===== src/rtl/vec_wb_queue.sv =====
// vec_wb_queue: in-order writeback buffer between the vector execute lanes and
// the 8-entry register file write port. It buffers up to DEPTH results, drains
// one per cycle, and exposes per-register pending bits and youngest-value
// forwarding for two decode read ports.
//
// Ports:
//   clk, rst_n                 clock, asynchronous active-low reset
//   in_valid/in_ready          result handshake from execute
//   in_addr, in_data           destination register and result value
//   hold                       freeze draining (pushes still accepted)
//   we, wr_addr, wr_data       register file write port (head entry)
//   rd_addr1, rd_addr2         decode read addresses
//   fwd1_hit/data, fwd2_*      youngest queued value for each read address
//   busy                       bit r set while any queued entry targets r
//   count                      number of queued entries
module vec_wb_queue #(
   parameter int unsigned WIDTH = 32,
   parameter int unsigned DEPTH = 4
) (
   input  logic                     clk,
   input  logic                     rst_n,
   input  logic                     in_valid,
   output logic                     in_ready,
   input  logic [2:0]               in_addr,
   input  logic [WIDTH-1:0]         in_data,
   input  logic                     hold,
   output logic                     we,
   output logic [2:0]               wr_addr,
   output logic [WIDTH-1:0]         wr_data,
   input  logic [2:0]               rd_addr1,
   input  logic [2:0]               rd_addr2,
   output logic                     fwd1_hit,
   output logic [WIDTH-1:0]         fwd1_data,
   output logic                     fwd2_hit,
   output logic [WIDTH-1:0]         fwd2_data,
   output logic [7:0]               busy,
   output logic [$clog2(DEPTH):0]   count
);

   localparam int unsigned AW = $clog2(DEPTH);
   localparam int unsigned CW = AW + 1;

   logic [2:0]       addr_mem [DEPTH];
   logic [WIDTH-1:0] data_mem [DEPTH];
   logic [AW-1:0]    wr_ptr;
   logic [AW-1:0]    rd_ptr;
   logic [CW-1:0]    count_q;
   logic             push;
   logic             pop;

   // Acceptance depends on occupancy only; a full queue refuses input even
   // if the head is popping this cycle.
   assign in_ready = (count_q < CW'(DEPTH));
   assign push     = in_valid && in_ready;
   assign pop      = (count_q != '0) && !hold;
   assign count    = count_q;

   // Pointers and occupancy; pointers wrap naturally since DEPTH is 2^AW.
   always_ff @(posedge clk or negedge rst_n) begin
      if (!rst_n) begin
         wr_ptr  <= '0;
         rd_ptr  <= '0;
         count_q <= '0;
      end else begin
         if (push) wr_ptr <= wr_ptr + AW'(1);
         if (pop)  rd_ptr <= rd_ptr + AW'(1);
         case ({push, pop})
            2'b10:   count_q <= count_q + CW'(1);
            2'b01:   count_q <= count_q - CW'(1);
            default: count_q <= count_q;
         endcase
      end
   end

   // Entry storage; stale slots are masked by count, so no reset is needed.
   always_ff @(posedge clk) begin
      if (push) begin
         addr_mem[wr_ptr] <= in_addr;
         data_mem[wr_ptr] <= in_data;
      end
   end

   // Register file write port driven from the head entry.
   always_comb begin
      we      = 1'b0;
      wr_addr = '0;
      wr_data = '0;
      if (pop) begin
         we      = 1'b1;
         wr_addr = addr_mem[rd_ptr];
         wr_data = data_mem[rd_ptr];
      end
   end

   // Pending mask and forwarding. Entries are walked oldest to youngest so
   // the last match left standing is the youngest one.
   always_comb begin
      logic [AW-1:0] idx;
      busy      = '0;
      fwd1_hit  = 1'b0;
      fwd1_data = '0;
      fwd2_hit  = 1'b0;
      fwd2_data = '0;
      idx       = '0;
      for (int unsigned i = 0; i < DEPTH; i++) begin
         idx = rd_ptr + AW'(i);
         if (CW'(i) < count_q) begin
            busy[addr_mem[idx]] = 1'b1;
            if (addr_mem[idx] == rd_addr1) begin
               fwd1_hit  = 1'b1;
               fwd1_data = data_mem[idx];
            end
            if (addr_mem[idx] == rd_addr2) begin
               fwd2_hit  = 1'b1;
               fwd2_data = data_mem[idx];
            end
         end
      end
   end

endmodule


===== config.mk =====
export PLATFORM = asap7
export DESIGN_NAME = vec_wb_queue
export DESIGN_NICKNAME = d
export VERILOG_FILES = /design/src/rtl/vec_wb_queue.sv
export SDC_FILE = /design/constraint.sdc
export NUM_CORES = 1
export LEC_CHECK = 0
export BUFFER_PORTS_ARGS = -buffer_cell BUFx2_ASAP7_75t_R
export CORE_UTILIZATION = 58
export CORNER = BC
export CTS_CLUSTER_SIZE = 20
export DETAILED_ROUTE_END_ITERATION = 16
export PLACE_DENSITY = 0.8
export SYNTH_ARGS = -nofsm -noshare
export SYNTH_HDL_FRONTEND = slang
export SYNTH_SLANG_ARGS = --single-unit

===== constraint.sdc =====
# times in ps, capacitances in fF
create_clock -name clk -period 640 [get_ports clk]
set_input_delay 192 -clock clk [delete_from_list [all_inputs] [get_ports clk]]
set_output_delay 192 -clock clk [all_outputs]
set_load 10 [all_outputs]

[Word level (Yosys, flattened, before mapping)]
Memories as Yosys holds them, arrays and structs flattened.
Cells that the tools add are included.
Word-level totals
  memories: 2
  logic and storage cells: 96
  register bits after elaboration: 7
  input port bits: 45
  RAM bits: 140
Memory list
  data_mem: depth 4, width 32, read ports 4, clocked after memory_dff 0, wr ports 1, RTL line 44  | logic [WIDTH-1:0] data_mem [DEPTH];
  addr_mem: depth 4, width 3, read ports 4, clocked after memory_dff 0, wr ports 1, RTL line 43  | logic [2:0] addr_mem [DEPTH];
Cells by class
  add/sub/neg operators: 6
  reductions and logical operators: 9
  equal/unequal tests: 10
  multiplexer cells: 50
  bitwise gates (word level): 3
  magnitude comparators: 13
Operators by type and width (number)
  $mux 32: 17
  $mux 8: 4
  $eq 3x3->1: 8
  $or 8x8->8: 3
  $mux 1: 23
  $lt 3x4->1 const B: 4
  $demux 1 s3: 4
  $ge 3x1->1 const B: 4
  $logic_and 1x1->1: 6
  $lt 1x3->1 const A: 2
  $lt 2x3->1 const A: 2
  $pmux 3 s2: 1
  $add 2x1->2 const B: 2
  $add 2x2->2 const B: 2
  $add 3x1->3 const B: 1
  $lt 3x3->1 const B: 1
  $mux 3: 1
  $reduce_bool 3->1: 1
  $sub 3x1->3 const B: 1
  $eq 2x1->1 const B: 1
  $eq 2x2->1 const B: 1
  $reduce_bool 2->1: 1
  $logic_not 1->1: 1

[Longest topological paths before layout]
Gate-level depths: netlist (run 1).
An unclocked memory read counts as a cell.
  depth after elaboration: 12
  gate-level depth with buffers: 12
  depth with buffers taken out: 7

[Worst setup path after synthesis (run 1)]
No wires, ideal clock.
  kind: input port to output port
  start: input port rd_addr2[1]
  end: output port fwd2_hit
  required time: 448.0 ps
  stages on the path: 9
  arrival time: 395.1 ps
  path buffers: 2
  setup slack: 52.9 ps
  cells stage by stage: BUFx2 -> NOR2x1 -> OA211x2 -> AO21x1 -> OR4x1 -> OR3x2 -> BUFx6f -> NAND2x1 -> AO221x1
On the way
  longest elaborated chain between the ends: 9
Ends and longest elaborated chain
  start, declared: RTL line 31  | input logic [2:0] rd_addr2,
  $eq 3x3->1: RTL line 113  | if (addr_mem[idx] == rd_addr2) begin
  $mux 1: RTL line 113
  $mux 1: RTL line 107  | if (CW'(i) < count_q) begin
  $mux 1: RTL line 113
  $mux 1: RTL line 107
  $mux 1: RTL line 113
  $mux 1: RTL line 107
  $mux 1: RTL line 113
  $mux 1 *: RTL line 107
  end, declared: RTL line 34  | output logic fwd2_hit,
Mark *: on every way between the ends. The rest lies on a longest branch, timed or not.

[Worst setup path after layout (run 1)]
  start: register rd_ptr[0]
  end: output port fwd1_data[16]
On the way
  longest elaborated chain between the ends: 10
Ends and longest elaborated chain
  start, declared: RTL line 46  | logic [AW-1:0] rd_ptr;
  start signal, assigned: RTL line 66  | if (pop) rd_ptr <= rd_ptr + AW'(1);
  parallel branches: the longest is 9 deep, another holds $mem_v2 4x3
  $mux 32 *: RTL line 107
  end, declared: RTL line 33  | output logic [WIDTH-1:0] fwd1_data,
Mark *: on every way between the ends.

==> results of run 1 <==
==> registers in the layout, indices dropped and copies added (netlist names) <==
| register | flops |
|---|---|
| data_mem | 128 |
| addr_mem | 12 |
| count | 3 |
| rd_ptr | 2 |
| wr_ptr | 2 |
==> cell families after synthesis <==
| logic type | share of synthesized area [%] |
|---|---|
| DFF | 22.0 |
| xor gates and xnor gates | 1.41 |
| buffers and inverters | 10.0 |
| and+or+nand+nor | 18.4 |
| other | 0.0222 |
| AOI/OAI and AO/OA | 48.1 |
==> worst max path at each step <==
stage,start,to,depth (start not counted)
CTS,rd_ptr[0]$_DFFE_PN0P_,fwd1_data[0],10
global route,rd_ptr[0]$_DFFE_PN0P_,fwd2_data[16],10
global placement,rd_addr2[1],fwd2_data[17],10
finish,rd_ptr[0]$_DFFE_PN0P_,fwd1_data[16],9
floorplan,rd_addr2[1],fwd2_hit,9
detailed placement,rd_addr2[1],fwd2_data[17],10
==> placed cells by master, fill, tap and decap left out, types with 35 or more instances in the layout <==
| cell | n |
|---|---|
| NAND2x1 | 150 |
| AND2x2 | 55 |
| INVx1 | 122 |
| NOR2x1 | 153 |
| DFFHQNx1 | 140 |
| AO21x1 | 249 |
| OA21x2 | 208 |
| BUFx2 | 159 |
| AO22x1 | 35 |
| AO22x2 | 61 |
| AO221x1 | 38 |
| OA211x2 | 174 |
==> timing repair <==
| item | in CTS | in global routing |
|---|---|---|
| setup endpoints to repair | 0 | 16 |
| setup buffers | 0 | 0 |
| gates resized for setup | 0 | 1 |
==> critical path: stages (launching register included) <==
cell and delay, ps:
DFFASRHQNx1 72, BUFx6f 36, NAND2x1 48, OA211x2 26, OA21x2 18, OA21x2 16, AO22x1 17, AO31x2 18
AO22x2 17, BUFx2 26
==> cell type report <==
type                       count  area [sq um]  share of cell area (%)
timing repair buffer         203          16.1                    7.67
multi-input combinational   1252           134                    63.9
tie                            7         0.306                   0.146
clock inverter                 6         0.525                   0.250
inverter                     124          5.48                    2.61
sequential                   147          43.5                    20.7
tap                          136          3.97                    1.89
clock buffer                  26          5.89                    2.81
==> metrics by stage <==
step                      std cells  worst slack, ps  hold WS (ps)  utilization [%]
final                          1901            -3.82          50.0             62.1
after global routing           1901             1.28          50.9             62.1
after CTS                      1901             7.02          50.2             62.1
after detailed placement       1869             21.9          49.5             60.2
after global placement         1869             24.8          49.6             60.2
after floorplan                1707             52.9          48.2                -
==> per-layer routing <==
layer	GRT usage, %	share of wire (%)	vias up
M1	-	-	6197
M2	31.5	33	8733
M3	29.0	49	1346
M4	4.29	15	151
M5	3.03	3.0	9
M6	0.153	0.12	6
M7	0.340	0.28	-
==> flow_summary.toml, run 1 <==
[drt]
detail_route.iter0.violations = 505
wl_m2_microns = 1630
firstDrtPassIters = 5
ant_nets = 0
route.detailed.wl_per_inst_microns = 2.59
detailroute.via_count = 16442
drcViolationCount = 0
m3WireLength_microns = 2390
wirelength_microns = 4920
drt-vias-per-instance = 8.65
wl_m4_microns = 724

[clock_network]
cts_hold_buf = 0
clk_transition_reported_paths_ps = 14
cts_buffer_depth = 2
numCtsBuffers = 17
clk_root_buffer_cell = "BUFx4"
cts.htree.levels = 4
tritoncts = "built"
insertion_delay_ps = 63
clock-sinks = 147

[cells_and_area]
insertedDiodeCount = 0
final_net_count = 1797
finalInstanceArea_sq_um = 210
flow.area_growth_from_synthesis_pct = 6.36
final.fill_count = 1783
final_layout_size_suffix_gt1_share_pct = 45.6

[worst_hold_path]
holdPathStages = 2
holdCritStartpoint = "data_mem[2][27]$_DFFE_PP_"
min_path_type = "reg2reg"
worst_hold_path.endpoint = "data_mem[2][27]$_DFFE_PP_"

[critical_path]
arrival_ps = 452
worst_r2r_endpoint = "data_mem[1][30]$_DFFE_PP_"
req_time_crit_path_ps = 448
worst_r2r_startpoint = "count[2]$_DFFE_PN0P_"
timing.critical_path.from_type = "flip-flop"
worst_setup_path_end_kind = "output port"
number_of_cells_traversed_by_the_worst_register_to_register_path = 4
criticalPathCategory = "reg2out"
r2r_setup_slack_ps = 338
critical_path_peak_fanout = 139

[grt]
grt_max_degree = 140
grtUsageTotal_pct = 14.0
grt_remaining_overflow = 0
grt_pass1_vias = 14475
first_pass_grt_wire_length_microns = 7470

[synth]
syn-mean-instance-area_sq_um = 0.116
synth.most_common_cell = "AO21x1"
synth.yosys.seq_area_share_pct = 22.0
syn-instance-count = 1701
ys_top_cells_by_area = "DFFHQNx1, AO21x1, OA21x2, OA211x2, NOR2x1"
ys.flop_type = "DFFHQNx1"
netlist.area_leader.share_pct = 20.7
ys_warnings = 1
synth_common_cells = "AO21x1, OA21x2, OA211x2"
ys_async_sr_fraction_pct = 4.76
post-synth-top-area-cell = "DFFHQNx1"
yosysUniqueCellTypes = 39
yosys_register_bits = 147
netlist_area_pre_place_sq_um = 197

[placement]
port_buffers = 158
placed_cell_area_sq_um = 203
post_dp_hpwl_microns = 3340
gp_congestion = 0.624

[die]
die_width_microns = 20.4
dieHeight_microns = 20.4
placement_rows = 68
floorplan.io_pins = 159
core_sq_um = 338
initial_core_util_pct = 58.4
floorplan.die_area_sq_um = 418

[timing]
max_transition_viols_final = 0
final.min_clock_period_ps = 644
setup_tns_ps = -6.72
final_hold_viol_count = 0
final.setup_skew_ps = 3.10
maxSlewHeadroom_pct = 5.96
setup_violations = 3
fmax_ghz = 1.55
fin_crit_sh_pct = 101
worst_slack_ps = -3.82
worst-slew-pin-transition_ps = 301
grt_setup_unrepaired = "no"

[run_status]
violations = "negative setup slack"
run_status = "finished with violations"

[job]
drv_cap = 0
Power of run 1 is not shown: default switching activity piles up to over one toggle a cycle in this logic, so the estimate is an artifact.
==> run 2, diff against run 1 <==
Settings changed: GPL_TIMING_DRIVEN set to 0, RECOVER_POWER set to 25.
==> run 2 against run 1 <==
Net effect:
- the flow now finishes without violations
- non-clock buffer count rose by 130
- first-iteration DRC count increased by 1.2%
- sequential share of layout area fell by 0.90 points
- sequential cell count stayed put
- register-to-register slack gained 24 ps
==> flow_summary.toml, run 2 (same netlist as run 1, synthesis figures left out) <==
[run_status]
run_status = "complete, no violations"

[clock_network]
postCtsSetupBuffers = 0
cts.htree.levels = 4
cts_hold_buf = 0
tritoncts = "built"
clk_root_buffer_cell = "BUFx4"
clock-sinks = 147
post_cts_resize_count = 0
insertion_delay_ps = 65
cts_buffer_depth = 2
numCtsBuffers = 17
clk_transition_reported_paths_ps = 13

[job]
drv_cap = 0

[die]
placement_rows = 68
core_sq_um = 338
initial_core_util_pct = 58.4
dieHeight_microns = 20.4
die_width_microns = 20.4
floorplan.die_area_sq_um = 418
floorplan.io_pins = 159

[timing]
setup_tns_ps = 0
grt_setup_unrepaired = "no"
max_transition_viols_final = 0
setup_violations = 0
final_hold_viol_count = 0
fin_crit_sh_pct = 97.1
worst_slack_ps = 18.3
maxSlewHeadroom_pct = 80.6
final.min_clock_period_ps = 622
worst-slew-pin-transition_ps = 62.2
final.setup_skew_ps = 3.83
fmax_ghz = 1.61

[drt]
route.detailed.wl_per_inst_microns = 2.98
drcViolationCount = 0
ant_nets = 0
firstDrtPassIters = 6
detailroute.via_count = 18246
wirelength_microns = 6050
drt-vias-per-instance = 8.98
detail_route.iter0.violations = 511

[cells_and_area]
most_common_cell_after_layout_fill_and_taps_aside = "BUFx2"
flow.area_growth_from_synthesis_pct = 11.2
insertedDiodeCount = 0
final_layout_size_suffix_gt1_share_pct = 49.1
registers.top_by_ff_count = "data_mem"
layout.cells.most_common_list = "BUFx2, AO21x1, OA21x2, OA211x2, NOR2x1"
final.fill_count = 1860
final_net_count = 1927
largest_register_ff_count = 128
regArea_sq_um = 43.5
multiInputGateArea_sq_um = 134

[grt]
grt_remaining_overflow = 0
grt_pass1_vias = 16098
first_pass_grt_wire_length_microns = 8850
grt_max_degree = 17
grtUsageTotal_pct = 17.1

[placement]
post_dp_hpwl_microns = 4460
preCtsSetupSlack_ps = 24.3
gp_congestion = 0.633
port_buffers = 156

[critical_path]
req_time_crit_path_ps = 448
worst_r2r_startpoint = "rd_ptr[0]$_DFFE_PN0P_"
worst_r2r_endpoint = "rd_ptr[1]$_DFFE_PN0P_"
number_of_cells_traversed_by_the_worst_register_to_register_path = 9
arrival_ps = 430
critical_path_peak_fanout = 10
r2r_setup_slack_ps = 362
timing.critical_path.from_type = "input pin"
criticalPathCategory = "in2out"
worst_setup_path_end_kind = "output port"

[worst_hold_path]
holdPathStages = 2
worst_hold_path.endpoint = "data_mem[2][17]$_DFFE_PP_"
min_path_type = "reg2reg"
holdCritStartpoint = "data_mem[2][17]$_DFFE_PP_"
-- run 2: cell type report --
type | instances | area share, %
multi-input combinational | 1252 | 61.1
tie | 7 | 0.140
tap | 136 | 1.81
buffer | 177 | 6.50
clock inverter | 9 | 0.598
timing repair buffer | 156 | 5.19
inverter | 124 | 2.49
sequential | 147 | 19.8
clock buffer | 23 | 2.35
-- run 2: routing by layer --
metal	wire [microns]	global-route usage, %	vias to the layer above
M1	-	-	6458
M2	1880	37.7	9616
M3	2890	35.0	1914
M4	1030	6.31	256
M5	244	4.48	2
M6	1	0	0
M7	0	0	-
-- run 2: through the flow --
step	area, sq um	instances	util (%)	hold WS (ps)
2_1_floorplan	198	1707	-	48.2
3_3_place_gp	213	1999	63.0	49.6
3_5_place_dp	213	1999	63.0	49.4
4_1_cts	219	2031	64.9	50.1
5_1_grt	219	2031	64.9	50.9
6_report	219	2031	64.9	49.9
-- run 2: how the worst max path moves through the flow --
stage / startpoint / endpoint / cells past startpoint
after floorplan: rd_addr2[1] / fwd2_hit / 9
after CTS: rd_addr2[1] / fwd2_data[22] / 10
after global placement: rd_addr2[1] / fwd2_data[22] / 10
after detailed placement: rd_addr2[1] / fwd2_data[12] / 10
final: rd_addr2[1] / fwd2_data[21] / 10
after global routing: rd_addr2[1] / fwd2_data[21] / 10
-- run 2: worst max-delay path, stage by stage --
cell and delay [ps]:
BUFx2 20, NOR2x1 11, OA211x2 28, AO21x1 16, OR4x1 31, OR3x2 37
BUFx6f 21, OA21x2 19, AO22x2 19, BUFx2 26
Power of run 2 is left out for the same reason.
==> run 3, diff against run 2 <==
Settings changed: ABC_AREA set to 1.
Clock period 640 ps to 630 ps, I/O delays scaled along.
==> run 3 against run 2 <==
Net effect:
- sequential cell count did not move
- synthesized cell count grew 11%
- final area is 6.1% higher
- largest cell class unchanged
==> flow_summary.toml, run 3 <==
[clock_network]
postCtsSetupBuffers = 0
clk_transition_reported_paths_ps = 14
clock-sinks = 147
post_cts_resize_count = 0
clk_root_buffer_cell = "BUFx4"
insertion_delay_ps = 65
cts_buffer_depth = 2
cts.htree.levels = 4
tritoncts = "built"
numCtsBuffers = 17
cts_hold_buf = 0

[grt]
grt_pass1_vias = 16145
first_pass_grt_wire_length_microns = 8640
grtUsageTotal_pct = 15.8
grt_max_degree = 17
grt_remaining_overflow = 0

[timing]
final_hold_viol_count = 0
worst_slack_ps = 23.1
final.setup_skew_ps = 4.18
hold_ws_ps = 45.5
final.min_clock_period_ps = 607
grt_setup_unrepaired = "no"
setup_violations = 0
maxSlewHeadroom_pct = 76.5
max_transition_viols_final = 0
setup_tns_ps = 0
worst-slew-pin-transition_ps = 75.2
fin_crit_sh_pct = 96.3
fmax_ghz = 1.65

[cells_and_area]
largest_register_ff_count = 128
final.fill_count = 2049
final_net_count = 2117
most_common_cell_after_layout_fill_and_taps_aside = "NOR2x1"
final_layout_size_suffix_gt1_share_pct = 25.2
regArea_sq_um = 43.5
registers.top_by_ff_count = "data_mem"
multiInputGateArea_sq_um = 151
finalInstanceArea_sq_um = 233
flow.area_growth_from_synthesis_pct = 10.4
insertedDiodeCount = 0
layout.cells.most_common_list = "NOR2x1, AO21x1, BUFx2, NAND2x1, OAI21x1"

[critical_path]
timing.critical_path.from_type = "input pin"
critical_path_peak_fanout = 10
path_delay_family = "buffers and inverters"
req_time_crit_path_ps = 441
critPathMostFrequentCell = "OAI21x1"
worst_setup_path_end_kind = "output port"
r2r_setup_slack_ps = 389
arrival_ps = 418
number_of_cells_traversed_by_the_worst_register_to_register_path = 6
path_depth = 12
worst_r2r_endpoint = "rd_ptr[1]$_DFFE_PN0P_"
worst_r2r_startpoint = "rd_ptr[0]$_DFFE_PN0P_"
worst_path_largest_cell_delay_ps = 29
criticalPathCategory = "in2out"
cp.buffers_inverters = 6
timing.critical_path.slowest_stage_cell = "BUFx3"
cp_cell_sequence = "BUFx2 > INVx1 > AOI21x1 > OAI21x1 > BUFx3 > INVx2 > NAND2x2 > BUFx3 > OAI21x1 > OAI21x1 > NAND2x1 > BUFx2"

[worst_hold_path]
holdCritStartpoint = "data_mem[0][3]$_DFFE_PP_"
min_path_type = "reg2reg"
worst_hold_path.endpoint = "data_mem[0][3]$_DFFE_PP_"
holdPathStages = 2

[drt]
firstDrtPassIters = 4
wl_m4_microns = 776
detailroute.via_count = 17600
wirelength_microns = 5800
detail_route.iter0.violations = 286
ant_nets = 0
drcViolationCount = 0
wl_m2_microns = 1950
m3WireLength_microns = 2870
route.detailed.wl_per_inst_microns = 2.61
drt-vias-per-instance = 7.91

[synth]
synth_common_cells = "NOR2x1, AO21x1, NAND2x1"
synth.most_common_cell = "NOR2x1"
ys.flop_type = "DFFHQNx1"
post-synth-top-area-cell = "DFFHQNx1"
syn-instance-count = 1892
netlist_area_pre_place_sq_um = 211
ys_top_cells_by_area = "DFFHQNx1, NOR2x1, AO21x1, OAI21x1, NAND2x1"
synth.yosys.seq_area_share_pct = 20.6
ys_warnings = 1
yosysUniqueCellTypes = 36
ys_async_sr_fraction_pct = 4.76
yosys_register_bits = 147
netlist.area_leader.share_pct = 19.4
syn-mean-instance-area_sq_um = 0.112

[placement]
post_dp_hpwl_microns = 4410
placed_cell_area_sq_um = 227
port_buffers = 155
gp_congestion = 0.617
preCtsSetupSlack_ps = 27.2

[die]
placement_rows = 70
floorplan.io_pins = 159
dieHeight_microns = 21.1
core_sq_um = 359
die_width_microns = 21.1
initial_core_util_pct = 58.7
floorplan.die_area_sq_um = 444

[job]
drv_cap = 0

[run_status]
run_status = "complete, no violations"
run 3: worst max-delay path by stage:
stage / from / to
after floorplan: rd_addr1[0] / fwd1_data[23]
after global placement: rd_addr1[0] / fwd1_data[18]
after detailed placement: rd_addr1[0] / fwd1_data[19]
after CTS: rd_addr1[0] / fwd1_data[19]
after global routing: rd_addr1[0] / fwd1_data[19]
final: rd_addr1[0] / fwd1_data[16]
run 3: cell type report:
type,count,area share (%)
inverter,77,1.52
clock inverter,6,0.238
buffer,148,5.47
timing repair buffer,155,4.85
multi-input combinational,1519,64.9
tie,7,0.132
clock buffer,26,2.46
sequential,147,18.7
tap,140,1.75
run 3: cells by family after synthesis:
| logic type | synth area share (%) |
|---|---|
| AO/OA/AOI/OAI | 30.3 |
| flip-flops | 20.6 |
| AND/OR/NAND/NOR | 40.5 |
| buffers and inverters | 7.74 |
| other | 0.0207 |
| XOR/XNOR | 0.836 |
run 3: metal layers:
| layer | track usage, % | vias up | share of wire (%) |
|---|---|---|---|
| M1 | - | 6607 | - |
| M2 | 34.6 | 9419 | 34 |
| M3 | 33.6 | 1369 | 50 |
| M4 | 4.12 | 203 | 13 |
| M5 | 3.91 | 2 | 3.5 |
| M6 | 0 | 0 | 0 |
| M7 | 0 | - | 0 |
run 3: tightest hold or removal path, stage by stage (launching register included):
cell,delay (ps)
DFFHQNx1,39
NAND2x1,7
OA21x2,11
run 3: stage by stage:
stage,std cells,utilization [%]
after floorplan,1898,-
after global placement,2193,63.1
after detailed placement,2193,63.1
after CTS,2225,64.8
after global routing,2225,64.8
final,2225,64.8
Power of run 3 is left out for the same reason.
